### config.mk
export PLATFORM = ihp-sg13g2
export DESIGN_NAME = decode_stage
export DESIGN_NICKNAME = d
export VERILOG_FILES = /design/src/rtl/decode_stage.sv
export SDC_FILE = /design/constraint.sdc
export NUM_CORES = 1
export LEC_CHECK = 0
export ABC_CLOCK_PERIOD_IN_PS = 1750
export BUFFER_PORTS_ARGS = -buffer_cell sg13g2_buf_2
export CORE_ASPECT_RATIO = 0.8
export CORE_MARGIN = 20
export CORE_UTILIZATION = 35
export DETAILED_ROUTE_END_ITERATION = 10
export HOLD_SLACK_MARGIN = 0.06
export PLACE_DENSITY = 0.64
export SKIP_LAST_GASP = 1
export SYNTH_ARGS = -nofsm -noshare
export SYNTH_HDL_FRONTEND = slang
export SYNTH_SLANG_ARGS = --single-unit
### constraint.sdc
create_clock -name clk -period 1.75 [get_ports clk]
set_input_delay 0.0875 -clock clk [delete_from_list [all_inputs] [get_ports clk]]
set_output_delay 0.0875 -clock clk [all_outputs]
set_load 0.005 [all_outputs]
### src/rtl/decode_stage.sv
// -----------------------------------------------------------------------------
// decode_stage
//
// Registered, flow-controlled RV32I decode stage. Instructions arrive on a
// valid/ready interface, are decoded combinationally and captured into a
// 2-entry elastic buffer (output register OUT plus skid register SKID).
// The decoded fields leave on a second valid/ready interface one cycle after
// acceptance. in_ready_o depends only on registered state, so there is no
// combinational path from out_ready_i back to the fetch side.
//
// Ports
//   clk          rising-edge clock
//   rst          asynchronous, active-low reset
//   in_valid_i   fetch presents an instruction
//   in_ready_o   stage can accept an instruction (SKID empty)
//   insn_i       raw instruction
//   pc_i         instruction PC
//   flush_i      synchronous flush, drops buffered and incoming instructions
//   out_valid_o  decoded outputs valid
//   out_ready_i  execute consumes the outputs
//   pc_o         PC of the decoded instruction
//   insn_o       raw instruction passthrough
//   opcode_o     insn[6:0]
//   rd_o         destination register (R/I/U/J), else 0
//   rs1_o        source register 1 (R/I/S/B), else 0
//   rs2_o        source register 2 (R/S/B), else 0
//   funct3_o     funct3 (R/I/S/B), else 0
//   funct7_o     funct7 (R and OP-IMM shifts), else 0
//   shamt_o      shift amount for OP/OP-IMM shifts, else 0
//   imm_o        sign-extended immediate, 0 for R format
//   illegal_o    instruction is not valid RV32I
//   count_o      number of instructions handed to execute (wraps)
// -----------------------------------------------------------------------------
module decode_stage #(
  parameter int DWIDTH    = 32,
  parameter int AWIDTH    = 32,
  parameter int CNT_WIDTH = 16
) (
  input  logic                 clk,
  input  logic                 rst,
  input  logic                 in_valid_i,
  output logic                 in_ready_o,
  input  logic [DWIDTH-1:0]    insn_i,
  input  logic [AWIDTH-1:0]    pc_i,
  input  logic                 flush_i,
  output logic                 out_valid_o,
  input  logic                 out_ready_i,
  output logic [AWIDTH-1:0]    pc_o,
  output logic [DWIDTH-1:0]    insn_o,
  output logic [6:0]           opcode_o,
  output logic [4:0]           rd_o,
  output logic [4:0]           rs1_o,
  output logic [4:0]           rs2_o,
  output logic [2:0]           funct3_o,
  output logic [6:0]           funct7_o,
  output logic [4:0]           shamt_o,
  output logic [DWIDTH-1:0]    imm_o,
  output logic                 illegal_o,
  output logic [CNT_WIDTH-1:0] count_o
);

  // ---------------------------------------------------------------------------
  // Opcode table. The index order matters: the format classes below are
  // built from contiguous slices of the hit vector.
  // ---------------------------------------------------------------------------
  localparam logic [6:0] OPC_OP       = 7'b0110011; // 0  R
  localparam logic [6:0] OPC_OP_IMM   = 7'b0010011; // 1  I
  localparam logic [6:0] OPC_LOAD     = 7'b0000011; // 2  I
  localparam logic [6:0] OPC_JALR     = 7'b1100111; // 3  I
  localparam logic [6:0] OPC_SYSTEM   = 7'b1110011; // 4  I
  localparam logic [6:0] OPC_MISC_MEM = 7'b0001111; // 5  I
  localparam logic [6:0] OPC_STORE    = 7'b0100011; // 6  S
  localparam logic [6:0] OPC_BRANCH   = 7'b1100011; // 7  B
  localparam logic [6:0] OPC_LUI      = 7'b0110111; // 8  U
  localparam logic [6:0] OPC_AUIPC    = 7'b0010111; // 9  U
  localparam logic [6:0] OPC_JAL      = 7'b1101111; // 10 J

  localparam int NUM_OPC = 11;
  localparam logic [6:0] OPC_TABLE [NUM_OPC] = '{
    OPC_OP, OPC_OP_IMM, OPC_LOAD, OPC_JALR, OPC_SYSTEM, OPC_MISC_MEM,
    OPC_STORE, OPC_BRANCH, OPC_LUI, OPC_AUIPC, OPC_JAL
  };

  typedef struct packed {
    logic [AWIDTH-1:0] pc;
    logic [DWIDTH-1:0] insn;
    logic [6:0]        opcode;
    logic [4:0]        rd;
    logic [4:0]        rs1;
    logic [4:0]        rs2;
    logic [2:0]        funct3;
    logic [6:0]        funct7;
    logic [4:0]        shamt;
    logic [DWIDTH-1:0] imm;
    logic              illegal;
  } dec_t;

  typedef enum logic [1:0] {
    ST_EMPTY = 2'd0,  // OUT empty
    ST_ONE   = 2'd1,  // OUT full, SKID empty
    ST_TWO   = 2'd2   // OUT and SKID full
  } state_t;

  // ---------------------------------------------------------------------------
  // Combinational decode of the incoming instruction
  // ---------------------------------------------------------------------------
  logic [6:0]         opcode;
  logic [2:0]         f3;
  logic [6:0]         f7;
  logic [NUM_OPC-1:0] opc_hit;
  logic               is_r, is_i, is_s, is_b, is_u, is_j;
  logic               is_opimm, is_load, is_jalr;
  logic               f3_is_shift;
  logic               opimm_shift, op_shift;
  dec_t               dec_d;

  assign opcode = insn_i[6:0];
  assign f3     = insn_i[14:12];
  assign f7     = insn_i[31:25];

  genvar gi;
  generate
    for (gi = 0; gi < NUM_OPC; gi++) begin : g_opc_match
      assign opc_hit[gi] = (opcode == OPC_TABLE[gi]);
    end
  endgenerate

  assign is_r     = opc_hit[0];
  assign is_i     = |opc_hit[5:1];
  assign is_s     = opc_hit[6];
  assign is_b     = opc_hit[7];
  assign is_u     = |opc_hit[9:8];
  assign is_j     = opc_hit[10];
  assign is_opimm = opc_hit[1];
  assign is_load  = opc_hit[2];
  assign is_jalr  = opc_hit[3];

  assign f3_is_shift = (f3 == 3'b001) || (f3 == 3'b101);
  assign opimm_shift = is_opimm & f3_is_shift;
  assign op_shift    = is_r & f3_is_shift;

  always_comb begin
    dec_d         = '0;
    dec_d.pc      = pc_i;
    dec_d.insn    = insn_i;
    dec_d.opcode  = opcode;

    if (is_r | is_i | is_u | is_j) dec_d.rd     = insn_i[11:7];
    if (is_r | is_i | is_s | is_b) dec_d.rs1    = insn_i[19:15];
    if (is_r | is_s | is_b)        dec_d.rs2    = insn_i[24:20];
    if (is_r | is_i | is_s | is_b) dec_d.funct3 = f3;
    if (is_r | opimm_shift)        dec_d.funct7 = f7;
    if (op_shift | opimm_shift)    dec_d.shamt  = insn_i[24:20];

    // Immediate generation; R format and unknown opcodes leave imm at zero.
    if (is_i) begin
      if (opimm_shift) dec_d.imm = {27'b0, insn_i[24:20]};
      else             dec_d.imm = {{20{insn_i[31]}}, insn_i[31:20]};
    end else if (is_s) begin
      dec_d.imm = {{20{insn_i[31]}}, insn_i[31:25], insn_i[11:7]};
    end else if (is_b) begin
      dec_d.imm = {{19{insn_i[31]}}, insn_i[31], insn_i[7],
                   insn_i[30:25], insn_i[11:8], 1'b0};
    end else if (is_u) begin
      dec_d.imm = {insn_i[31:12], 12'b0};
    end else if (is_j) begin
      dec_d.imm = {{11{insn_i[31]}}, insn_i[31], insn_i[19:12],
                   insn_i[20], insn_i[30:21], 1'b0};
    end

    // Illegal-instruction detection. Fields are still forwarded as decoded.
    dec_d.illegal = ~(|opc_hit) | (insn_i[1:0] != 2'b11);
    if (is_r) begin
      if ((f7 != 7'b0000000) && (f7 != 7'b0100000)) dec_d.illegal = 1'b1;
      // Only SUB (000) and SRA (101) use the alternate funct7.
      if ((f7 == 7'b0100000) && (f3 != 3'b000) && (f3 != 3'b101))
        dec_d.illegal = 1'b1;
    end
    if (opimm_shift) begin
      if ((f7 != 7'b0000000) && (f7 != 7'b0100000)) dec_d.illegal = 1'b1;
      // Only SRAI (101) uses the alternate funct7.
      if ((f7 == 7'b0100000) && (f3 != 3'b101)) dec_d.illegal = 1'b1;
    end
    if (is_load && ((f3 == 3'b011) || (f3 == 3'b110) || (f3 == 3'b111)))
      dec_d.illegal = 1'b1;
    if (is_s && (f3 > 3'b010))
      dec_d.illegal = 1'b1;
    if (is_b && ((f3 == 3'b010) || (f3 == 3'b011)))
      dec_d.illegal = 1'b1;
    if (is_jalr && (f3 != 3'b000))
      dec_d.illegal = 1'b1;
  end

  // ---------------------------------------------------------------------------
  // Elastic buffer control
  // ---------------------------------------------------------------------------
  state_t               state_reg, state_next;
  dec_t                 out_reg, out_next;
  dec_t                 skid_reg, skid_next;
  logic [CNT_WIDTH-1:0] count_reg, count_next;
  logic                 accept, consume;

  // Ready is derived from registered state only.
  assign in_ready_o  = (state_reg != ST_TWO);
  assign out_valid_o = (state_reg != ST_EMPTY);
  assign accept      = in_valid_i & in_ready_o;
  assign consume     = out_valid_o & out_ready_i;

  always_comb begin
    state_next = state_reg;
    out_next   = out_reg;
    skid_next  = skid_reg;
    // A consume coinciding with a flush was still handed to execute.
    count_next = consume ? count_reg + CNT_WIDTH'(1) : count_reg;

    if (flush_i) begin
      // Flush wins over everything: buffers empty, incoming insn dropped.
      state_next = ST_EMPTY;
    end else begin
      unique case (state_reg)
        ST_EMPTY: begin
          if (accept) begin
            out_next   = dec_d;
            state_next = ST_ONE;
          end
        end
        ST_ONE: begin
          if (accept && consume) begin
            out_next = dec_d;
          end else if (accept) begin
            skid_next  = dec_d;
            state_next = ST_TWO;
          end else if (consume) begin
            state_next = ST_EMPTY;
          end
        end
        ST_TWO: begin
          // in_ready_o is low here, so no accept can happen.
          if (consume) begin
            out_next   = skid_reg;
            state_next = ST_ONE;
          end
        end
        default: state_next = ST_EMPTY;
      endcase
    end
  end

  always_ff @(posedge clk or negedge rst) begin
    if (!rst) begin
      state_reg <= ST_EMPTY;
      out_reg   <= '0;
      skid_reg  <= '0;
      count_reg <= '0;
    end else begin
      state_reg <= state_next;
      out_reg   <= out_next;
      skid_reg  <= skid_next;
      count_reg <= count_next;
    end
  end

  // ---------------------------------------------------------------------------
  // Output mapping
  // ---------------------------------------------------------------------------
  assign pc_o      = out_reg.pc;
  assign insn_o    = out_reg.insn;
  assign opcode_o  = out_reg.opcode;
  assign rd_o      = out_reg.rd;
  assign rs1_o     = out_reg.rs1;
  assign rs2_o     = out_reg.rs2;
  assign funct3_o  = out_reg.funct3;
  assign funct7_o  = out_reg.funct7;
  assign shamt_o   = out_reg.shamt;
  assign imm_o     = out_reg.imm;
  assign illegal_o = out_reg.illegal;
  assign count_o   = count_reg;

endmodule

==> results of run 1 <==
## cell usage after synthesis, types with 2 or more instances
| cell | instances |
|---|---|
| xnor2_1 | 9 |
| o21ai_1 | 182 |
| nor3_1 | 8 |
| or2_1 | 3 |
| buf_4 | 11 |
| and2_1 | 58 |
| nand3_1 | 49 |
| nor2_2 | 5 |
| nand4_1 | 3 |
| nand2_1 | 187 |
| a21o_1 | 31 |
| buf_1 | 69 |
| buf_8 | 5 |
| nand3b_1 | 2 |
| a21oi_2 | 2 |
| a22oi_1 | 52 |
| nand2b_1 | 6 |
| mux2_1 | 50 |
| a21oi_1 | 107 |
| nor2_1 | 41 |
| xor2_1 | 8 |
| inv_1 | 60 |
| nor2b_1 | 4 |
| dfrbpq_1 | 272 |
| buf_2 | 35 |
| nor4_1 | 6 |
| a221oi_1 | 7 |
| nor4_2 | 4 |
## cell families after synthesis
| kind of cell | share of synthesized area (%) |
|---|---|
| compound gates | 16.3 |
| xor+xnor | 1.08 |
| buf+inv | 6.47 |
| flops | 58.4 |
| mux | 3.98 |
| simple gates | 13.8 |
## where the power goes
group	total, mW	internal [mW]	switching (mW)
clock	6.03	4.07	1.96
sequential	10.1	9.77	0.375
combinational	1.66	0.825	0.838
## final cells by class
type | instances | area (um2)
flip-flops and latches | 272 | 13300
inverters | 61 | 334
repair buffers | 482 | 4510
multi-input cells | 829 | 8020
fillers | 3691 | 35200
clock buffers | 49 | 2220
## how the worst max path moves through the flow
| stage | to | cells past startpoint | slack [ns] | start |
|---|---|---|---|---|
| 2_1_floorplan | count_o[15] | 8 | 0.57 | state_reg[1] |
| 3_3_place_gp | skid_reg[18] | 8 | 0.25 | insn_i[5] |
| 3_5_place_dp | count_o[15] | 6 | 0.21 | state_reg[1] |
| 4_1_cts | skid_reg[123] | 7 | 0.15 | out_ready_i |
| 5_1_grt | count_o[15] | 6 | 0.03 | state_reg[1] |
| 6_report | imm_o[17] | 10 | 0.14 | insn_i[1] |
## metrics by stage
step                cells  total power [mW]
floorplan            1283              10.9
global placement     1593              11.8
detailed placement   1593              11.8
CTS                  1693              17.9
global route         1693              18.4
finish               1693              17.8
## metal layers
| layer | global-route usage (%) | part of all wire, % |
|---|---|---|
| Metal5 | 0 | 0 |
| Metal4 | 0.0341 | 1.2 |
| Metal3 | 14.1 | 50 |
| Metal2 | 17.4 | 49 |
## placed cells by master, fill, tap and decap left out, drive strengths merged
cell,count
or2,3
nand4,3
and4,1
and3,1
nand2b,7
nand2,188
xor2,8
nand3b,2
buf,480
o21ai,182
nor4,10
nand3,49
nor3,8
a22oi,52
nor2b,5
dlygate4sd3,51
dfrbpq,272
and2,58
a21oi,109
nor2,46
a221oi,7
xnor2,9
mux2,50
inv,61
a21o,31
## repair_timing
action                                  4_1_cts  5_1_grt
hold endpoints to repair                    106        0
resized for setup                             0        1
endpoints found under the setup margin        0        6
hold buffers                                 51        0
## critical path, stage by stage
cell           delay (ns)
dlygate4sd3_1        0.35
buf_2                0.10
nand2_1              0.07
buf_1                0.14
nor3_1               0.20
nand2b_1             0.14
o21ai_1              0.23
buf_1                0.19
a22oi_1              0.11
o21ai_1              0.11
==> flow_summary.ini, run 1 <==
[outcome]
status = complete, no violations

[layout]
layout.nets = 1758
post_route_core_utilization_pct = 44.7
postLayoutCellArea_um2 = 28400
antenna_cells = 0
flip_flop_count_of_the_largest_register_all_copies_and_words_added = 127
share_of_post_route_cells_with_drive_strength_above_1_pct = 18.7
area_growth_pct = 24.5

[global_route]
antenna_found_initial = 0
grt_pass1_vias = 11000
grt_overflow = 0
track_usage_pct = 7.81
largest_net_degree_at_the_start_of_global_routing = 9
grt_first_pass_wirelength_mm = 80.5

[timing]
post-route-min-period_ns = 1.61
maxSlewHeadroom_pct = 80.1
timing.final.hold_violations = 0
final.period_utilization_pct = 92.1
fanout_violations = 0
fin_setup_tns_ns = 0
finalClockSkew_ns = 0.00452
report.final.slew_viol_count = 0
setup_violations = 0
timing.hold.ws_ns = 0.0972
setup_ws_ns = 0.138
fmaxAchievable_mhz = 620
worst-slew-pin-transition_ns = 0.499
rsz0062_at_grt = false

[worst_setup_path]
required_ns = 1.88
start_kind = input port
crit_fanout = 8
worst-endpoint-arrival_ns = 1.74
r2r-start = state_reg[1]
path_class = in -> reg
r2r.worst_path.cells = 6
reg2reg_to = count_o[15]
timing.reg2reg.setup_slack_ns = 0.23
worstSetupEndpointType = register

[synth]
ys_seq_area_share_pct = 58.4
number_of_distinct_library_cells_after_synthesis = 35
synthesis.yosys.warnings = 1
synth.area.top_cells = dfrbpq_1, o21ai_1, nand2_1
synth_top_area_cell = dfrbpq_1
synth_top_cell_area_share_pct = 58.4
syn_avg_cell_area_um2 = 17.8
synth_fp_nets = 1352
post_synth_instance_area_um2 = 22800
dominantRegCellSynth = dfrbpq_1
synth_cells = 1283
postSynthRegisterBits = 272

[hold_path]
hold_start = insn_i[24]
hold_path.class = in -> reg
min_path_cells = 3
hold_end = skid_reg[52]

[clocking]
cts_tree = done
cts.root.buffer_cell = buf_16
h_tree_depth = 3
clockBufferDepth = 3
cts_made_buffers = 43
cts_sinks = 272
clk_latency_ns = 0.26
clkSlewWorstSetupHoldPaths_ns = 0.02
postCtsSetupRepairBufs = 0

[place]
dp.final_hpwl_mm = 41.5
place_ws_ns = 0.211
placed_area_um2 = 25300
place_congestion = 0.547
number_of_port_buffers = 220

[pwr]
cellLeakagePower_nw = 2410
worst_ir_drop_vdd_mv = 11.3
pwr_density_cell_nw_per_um2 = 628

[drt]
route.metal4.wl_um = 664
drt_first_pass_iters = 4
detail_route.drc_violations = 0
wirelength_metal2_mm = 26.0
vias = 10400
drtIter0Drc = 439
routed_via_density = 6.13
routedWlPerCell_um = 31.5
route.final.wire_length_mm = 53.3
drt.antenna.violating_nets = 0
detailroute.wirelength.metal3_mm = 26.5

[floorplanning]
dieWidth_um = 325
die_y_um = 268
floorplan.die_area_um2 = 87300
design.core.area_um2 = 63600
initial_utilization_pct = 35.9
taps = 0
pin_count = 221
fp-row-count = 59

[run]
maxCapViolations = 0
(Power assumes the default switching activity.)
==> run 2, diff against run 1 <==
Settings changed: BUFFER_PORTS_ARGS -buffer_cell sg13g2_buf_2 to default, DONT_BUFFER_PORTS from default to 1, PLACE_DENSITY 0.64 to 0.6.
==> run 2 against run 1 <==
  * The flow now finishes with violations (negative hold slack)
  * Combinational power is 34% lower
  * Critical endpoint is now imm_o[29]
  * Sequential cell count stayed put
  * Worst hold slack worse by 0.11 ns
==> flow_summary.ini, run 2 (synthesis gave the netlist of run 1 again) <==
[outcome]
status = complete, but fails checks
failed_checks = negative hold slack

[layout]
layout_commonest_cell = dfrbpq_1
post_route_core_utilization_pct = 41.3
share_of_post_route_cells_with_drive_strength_above_1_pct = 6.39
final_cell_mix = dfrbpq_1, nand2_1, o21ai_1, buf_1, a21oi_1
postLayoutCellArea_um2 = 26300
layout.nets = 1490
finalNonFillerCells = 1429
area_growth_pct = 15.1
flip_flop_count_of_the_largest_register_all_copies_and_words_added = 127

[drt]
drtIter0Drc = 435
drt_first_pass_iters = 4
detail_route.drc_violations = 0
route.final.wire_length_mm = 52.4
wirelength_metal2_mm = 25.3
route.metal4.wl_um = 690
vias = 9614
drt.antenna.violating_nets = 0
routed_via_density = 6.73
routedWlPerCell_um = 36.7
detailroute.wirelength.metal3_mm = 26.4

[worst_setup_path]
start_kind = input port
r2r.worst_path.cells = 7
crit_fanout = 8
path_class = in -> reg
timing.reg2reg.setup_slack_ns = 0.26
required_ns = 1.87
worstSetupEndpointType = register
worst-endpoint-arrival_ns = 1.66

[clocking]
postCtsSetupRepairBufs = 0
cts.repair.resized = 0
cts_tree = done
h_tree_depth = 3
cts.root.buffer_cell = buf_16
cts_sinks = 272
clkSlewWorstSetupHoldPaths_ns = 0.02
clockBufferDepth = 3
cts_made_buffers = 43
clk_latency_ns = 0.26

[timing]
final.period_utilization_pct = 87.7
timing.hold.ws_ns = -0.0135
post-route-min-period_ns = 1.53
report.final.slew_viol_count = 0
rsz0062_at_grt = false
fanout_violations = 0
setup_violations = 0
finalClockSkew_ns = 0.00478
timing.final.hold_violations = 11
fmaxAchievable_mhz = 652
fin_setup_tns_ns = 0
worst-slew-pin-transition_ns = 0.504
maxSlewHeadroom_pct = 79.9

[global_route]
grt_overflow = 0
grt_first_pass_wirelength_mm = 77.2
grt_pass1_vias = 10100
antenna_found_initial = 2
largest_net_degree_at_the_start_of_global_routing = 271
track_usage_pct = 7.68

[pwr]
power.net_switching_mw = 2.98
power_frac_comb_pct = 6.3
pwr_density_cell_nw_per_um2 = 662
swShare_pct = 17.1
seq_power_share_pct = 59.0
worst_ir_drop_vdd_mv = 9.03
cellLeakagePower_nw = 2510
clock_power_share_pct = 34.7
cell_internal_pwr_mw = 14.4

[floorplanning]
floorplan.die_area_um2 = 87300
fp-row-count = 59
dieWidth_um = 325
initial_utilization_pct = 35.9
pin_count = 221
die_y_um = 268
design.core.area_um2 = 63600
taps = 0

[place]
numPlacedInstances = 1304
dp.final_hpwl_mm = 37.3
number_of_port_buffers = 0
place_congestion = 0.538
placed_area_um2 = 22900

[run]
maxCapViolations = 0

[hold_path]
hold_path.class = in -> async
==> run 2: changes by cell type in the layout (fill, tap and decap cells not counted) <==
cell and change:
antennanp +4, nor4_2 -1, buf_1 -63, buf_2 -226, nor4_1 +1, buf_4 +1
buf_8 +1, dlygate4sd3_1 +19
==> run 2: worst max-delay path, cell delays in order <==
cell and delay (ns):
dlygate4sd3_1 0.38, buf_1 0.22, inv_1 0.17, nor4_1 0.30, nor2_1 0.17, buf_1 0.19
a22oi_1 0.13
==> run 2: power by group through the flow <==
stage	Clock (mW)	Sequential [mW]	Combinational [mW]
global route	6.32	10.4	1.23
CTS	6.09	10.3	1.09
floorplan	0	10.1	0.799
detailed placement	0	10.3	0.933
finish	6.03	10.3	1.09
global placement	0	10.3	0.909
==> run 2: path summary, 6_finish.rpt <==
check                              from      endpoint
min                                 rst   count_o[13]
min reg2reg                skid_reg[75]  skid_reg[75]
max in group asynchronous           rst    count_o[8]
max reg2reg                state_reg[1]    count_o[7]
max                          insn_i[31]     imm_o[29]
min in group clk             insn_i[12]  skid_reg[35]
==> run 2: stage by stage <==
step	setup WS, ns	hold slack (ns)	total power [mW]
floorplan	0.570	0.146	10.9
global placement	0.341	0.157	11.2
detailed placement	0.287	0.152	11.3
CTS	0.257	0.0720	17.5
global route	0.148	0.0917	17.9
finish	0.215	-0.0135	17.4
==> run 2: cell type report <==
class | instances | area (um2)
antenna | 4 | 21.8
timing repair buffer | 214 | 2350
multi-input combinational | 829 | 8010
sequential | 272 | 13300
inverter | 61 | 334
fill | 3792 | 37300
clock buffer | 49 | 2220
==> run 2: what timing repair did <==
action	4_1_cts	5_1_grt
hold buffers	70	0
endpoints found under the hold margin	254	0
endpoints found under the setup margin	0	0
==> run 2: per-layer routing <==
metal	share of wire [%]	GRT usage, %
Metal5	0.084	0
Metal4	1.3	0.0292
Metal3	50	14.1
Metal2	48	16.8
==> run 3, diff against run 2 <==
Settings changed: CELL_PAD_IN_SITES_DETAIL_PLACEMENT from default to 1, CELL_PAD_IN_SITES_GLOBAL_PLACEMENT from default to 1, CORE_ASPECT_RATIO 0.8 to default, PLACE_DENSITY 0.6 to 0.69.
==> run 3 against run 2 <==
  * The run still ends with negative hold slack unresolved
  * Via count rose by 0.48%
  * Global-route usage rose by 0.49 points
  * Sequential share of layout area rose by 0.35 points
  * Clock-buffer cell count did not move
  * Sequential power barely moved
  * Die area fell by 0.15%
  * Critical path depth rose by 1
  * Final area fell by 0.68%
  * Clock power fell by 7.5%
  * Largest power group unchanged
  * Highest routed layer unchanged
==> flow_summary.ini, run 3 (synthesis gave the netlist of run 1 again) <==
[worst_setup_path]
r2r.worst_path.cells = 8
crit_path_capture = pc_o[17]
slowest_delay_ns = 0.29
path_class = reg -> reg
crit_family = compound AO/OA/AOI/OAI gates
required_ns = 1.90
reg2reg_to = pc_o[17]
start_kind = register
timing.reg2reg.setup_slack_ns = 0.17
timing.critical_path.depth = 8
crit_fanout = 8
worstSetupEndpointType = register
crit_path_cells = nor2b_2 > o21ai_1 > a21o_1 > buf_8 > buf_8 > buf_1 > nand2_1 > o21ai_1
startpoint = state_reg[1]
r2r-start = state_reg[1]
critical_path_buf_inv_count = 3
crit_slowest_cell = a21o_1
worst-endpoint-arrival_ns = 1.72

[floorplanning]
design.core.area_um2 = 63600
fp-row-count = 66
pin_count = 221
dieWidth_um = 295
floorplan.die_area_um2 = 87200
taps = 0
initial_utilization_pct = 35.9
die_y_um = 295

[global_route]
grt_overflow = 0
antenna_found_initial = 2
track_usage_pct = 8.17
grt_first_pass_wirelength_mm = 82.2
largest_net_degree_at_the_start_of_global_routing = 273
grt_pass1_vias = 10300

[clocking]
cts_sinks = 272
clkSlewWorstSetupHoldPaths_ns = 0.03
cts_tree = done
cts_made_buffers = 43
postCtsSetupRepairBufs = 0
clockBufferDepth = 3
cts.repair.resized = 0
cts.root.buffer_cell = buf_8
h_tree_depth = 3
clk_latency_ns = 0.31

[run]
maxCapViolations = 0

[timing]
post-route-min-period_ns = 1.58
timing.hold.ws_ns = -0.0567
fin_setup_tns_ns = 0
finalClockSkew_ns = 0.00661
worst-slew-pin-transition_ns = 0.390
fmaxAchievable_mhz = 635
timing.final.hold_violations = 67
final.period_utilization_pct = 90.0
maxSlewHeadroom_pct = 84.5
rsz0062_at_grt = false
fanout_violations = 0
setup_violations = 0
report.final.slew_viol_count = 0

[hold_path]
hold_path.class = in -> async

[layout]
final_cell_mix = dfrbpq_1, nand2_1, o21ai_1, buf_1, a21oi_1
flip_flop_count_of_the_largest_register_all_copies_and_words_added = 127
share_of_post_route_cells_with_drive_strength_above_1_pct = 6.48
layout.nets = 1484
layout_commonest_cell = dfrbpq_1
area_growth_pct = 14.3

[drt]
detail_route.drc_violations = 0
vias = 9660
drt.antenna.violating_nets = 0
drt_first_pass_iters = 5
routedWlPerCell_um = 38.8
route.final.wire_length_mm = 55.6
routed_via_density = 6.73
drtIter0Drc = 456

[pwr]
worst_ir_drop_vdd_mv = 34.7
finalPower_mw = 17.0
pwr_density_cell_nw_per_um2 = 650
cellLeakagePower_nw = 2400

[place]
dp.final_hpwl_mm = 39.0
place_congestion = 0.555
number_of_port_buffers = 0

[outcome]
failed_checks = negative hold slack
status = complete, but fails checks
-- run 3: cell count changes in the layout (fill, tap and decap cells not counted), sizes merged --
cell | before | now
dlygate4sd3 | 70 | 68
buf | 193 | 189
antennanp | 4 | 16
-- run 3: cell type report --
| type | count | area (um2) |
|---|---|---|
| diodes | 16 | 87.1 |
| clock buffers | 49 | 2030 |
| fillers | 4150 | 37500 |
| inverters | 61 | 334 |
| multi-input cells | 829 | 8010 |
| flip-flops and latches | 272 | 13300 |
| repair buffers | 208 | 2300 |
-- run 3: power breakdown --
group          total, mW  internal (mW)  switching [mW]
Combinational       1.12          0.556           0.568
Sequential          10.3           9.77           0.485
Clock               5.58           3.68            1.89
Total               17.0           14.0            2.94
-- run 3: metrics by stage --
stage / cells / cell area, um2 / utilization, % / hold WS, ns / worst slack [ns]
floorplan: 1283 / 22800 / - / 0.146 / 0.570
global placement: 1300 / 22800 / 35.9 / 0.153 / 0.304
detailed placement: 1300 / 22800 / 35.9 / 0.151 / 0.214
CTS: 1417 / 26000 / 40.9 / 0.0648 / 0.195
global route: 1419 / 26000 / 40.9 / 0.0950 / 0.0196
finish: 1435 / 26100 / 41.0 / -0.0567 / 0.174
-- run 3: worst min-delay path by stage --
stage                     start      endpoint  slack [ns]  depth (start not counted)
finish                      rst     imm_o[12]       -0.06                          0
global route          insn_i[4]  skid_reg[34]        0.09                          4
CTS                   insn_i[4]  skid_reg[34]        0.06                          4
detailed placement      flush_i  state_reg[0]        0.15                          1
global placement        flush_i  state_reg[0]        0.15                          1
floorplan           out_ready_i  state_reg[1]        0.15                          1
-- run 3: worst register-to-register path: cells and delay by family (launching register included) --
| kind | cells | stage delay [ns] |
|---|---|---|
| compound gates | 3 | 0.55 |
| buf+inv | 3 | 0.39 |
| flops | 1 | 0.26 |
| simple gates | 2 | 0.21 |
-- run 3: timing repair --
action / CTS / global route
endpoints found under the hold margin: 255 / 0
hold buffers: 68 / 0
endpoints found under the setup margin: 0 / 0
-- run 3: per-layer routing --
layer	vias up	GRT usage (%)	routed length [um]
Metal5	-	0	28
Metal4	4	0.175	1150
Metal3	127	14.2	27000
Metal2	4657	18.8	27400
Metal1	4872	-	-
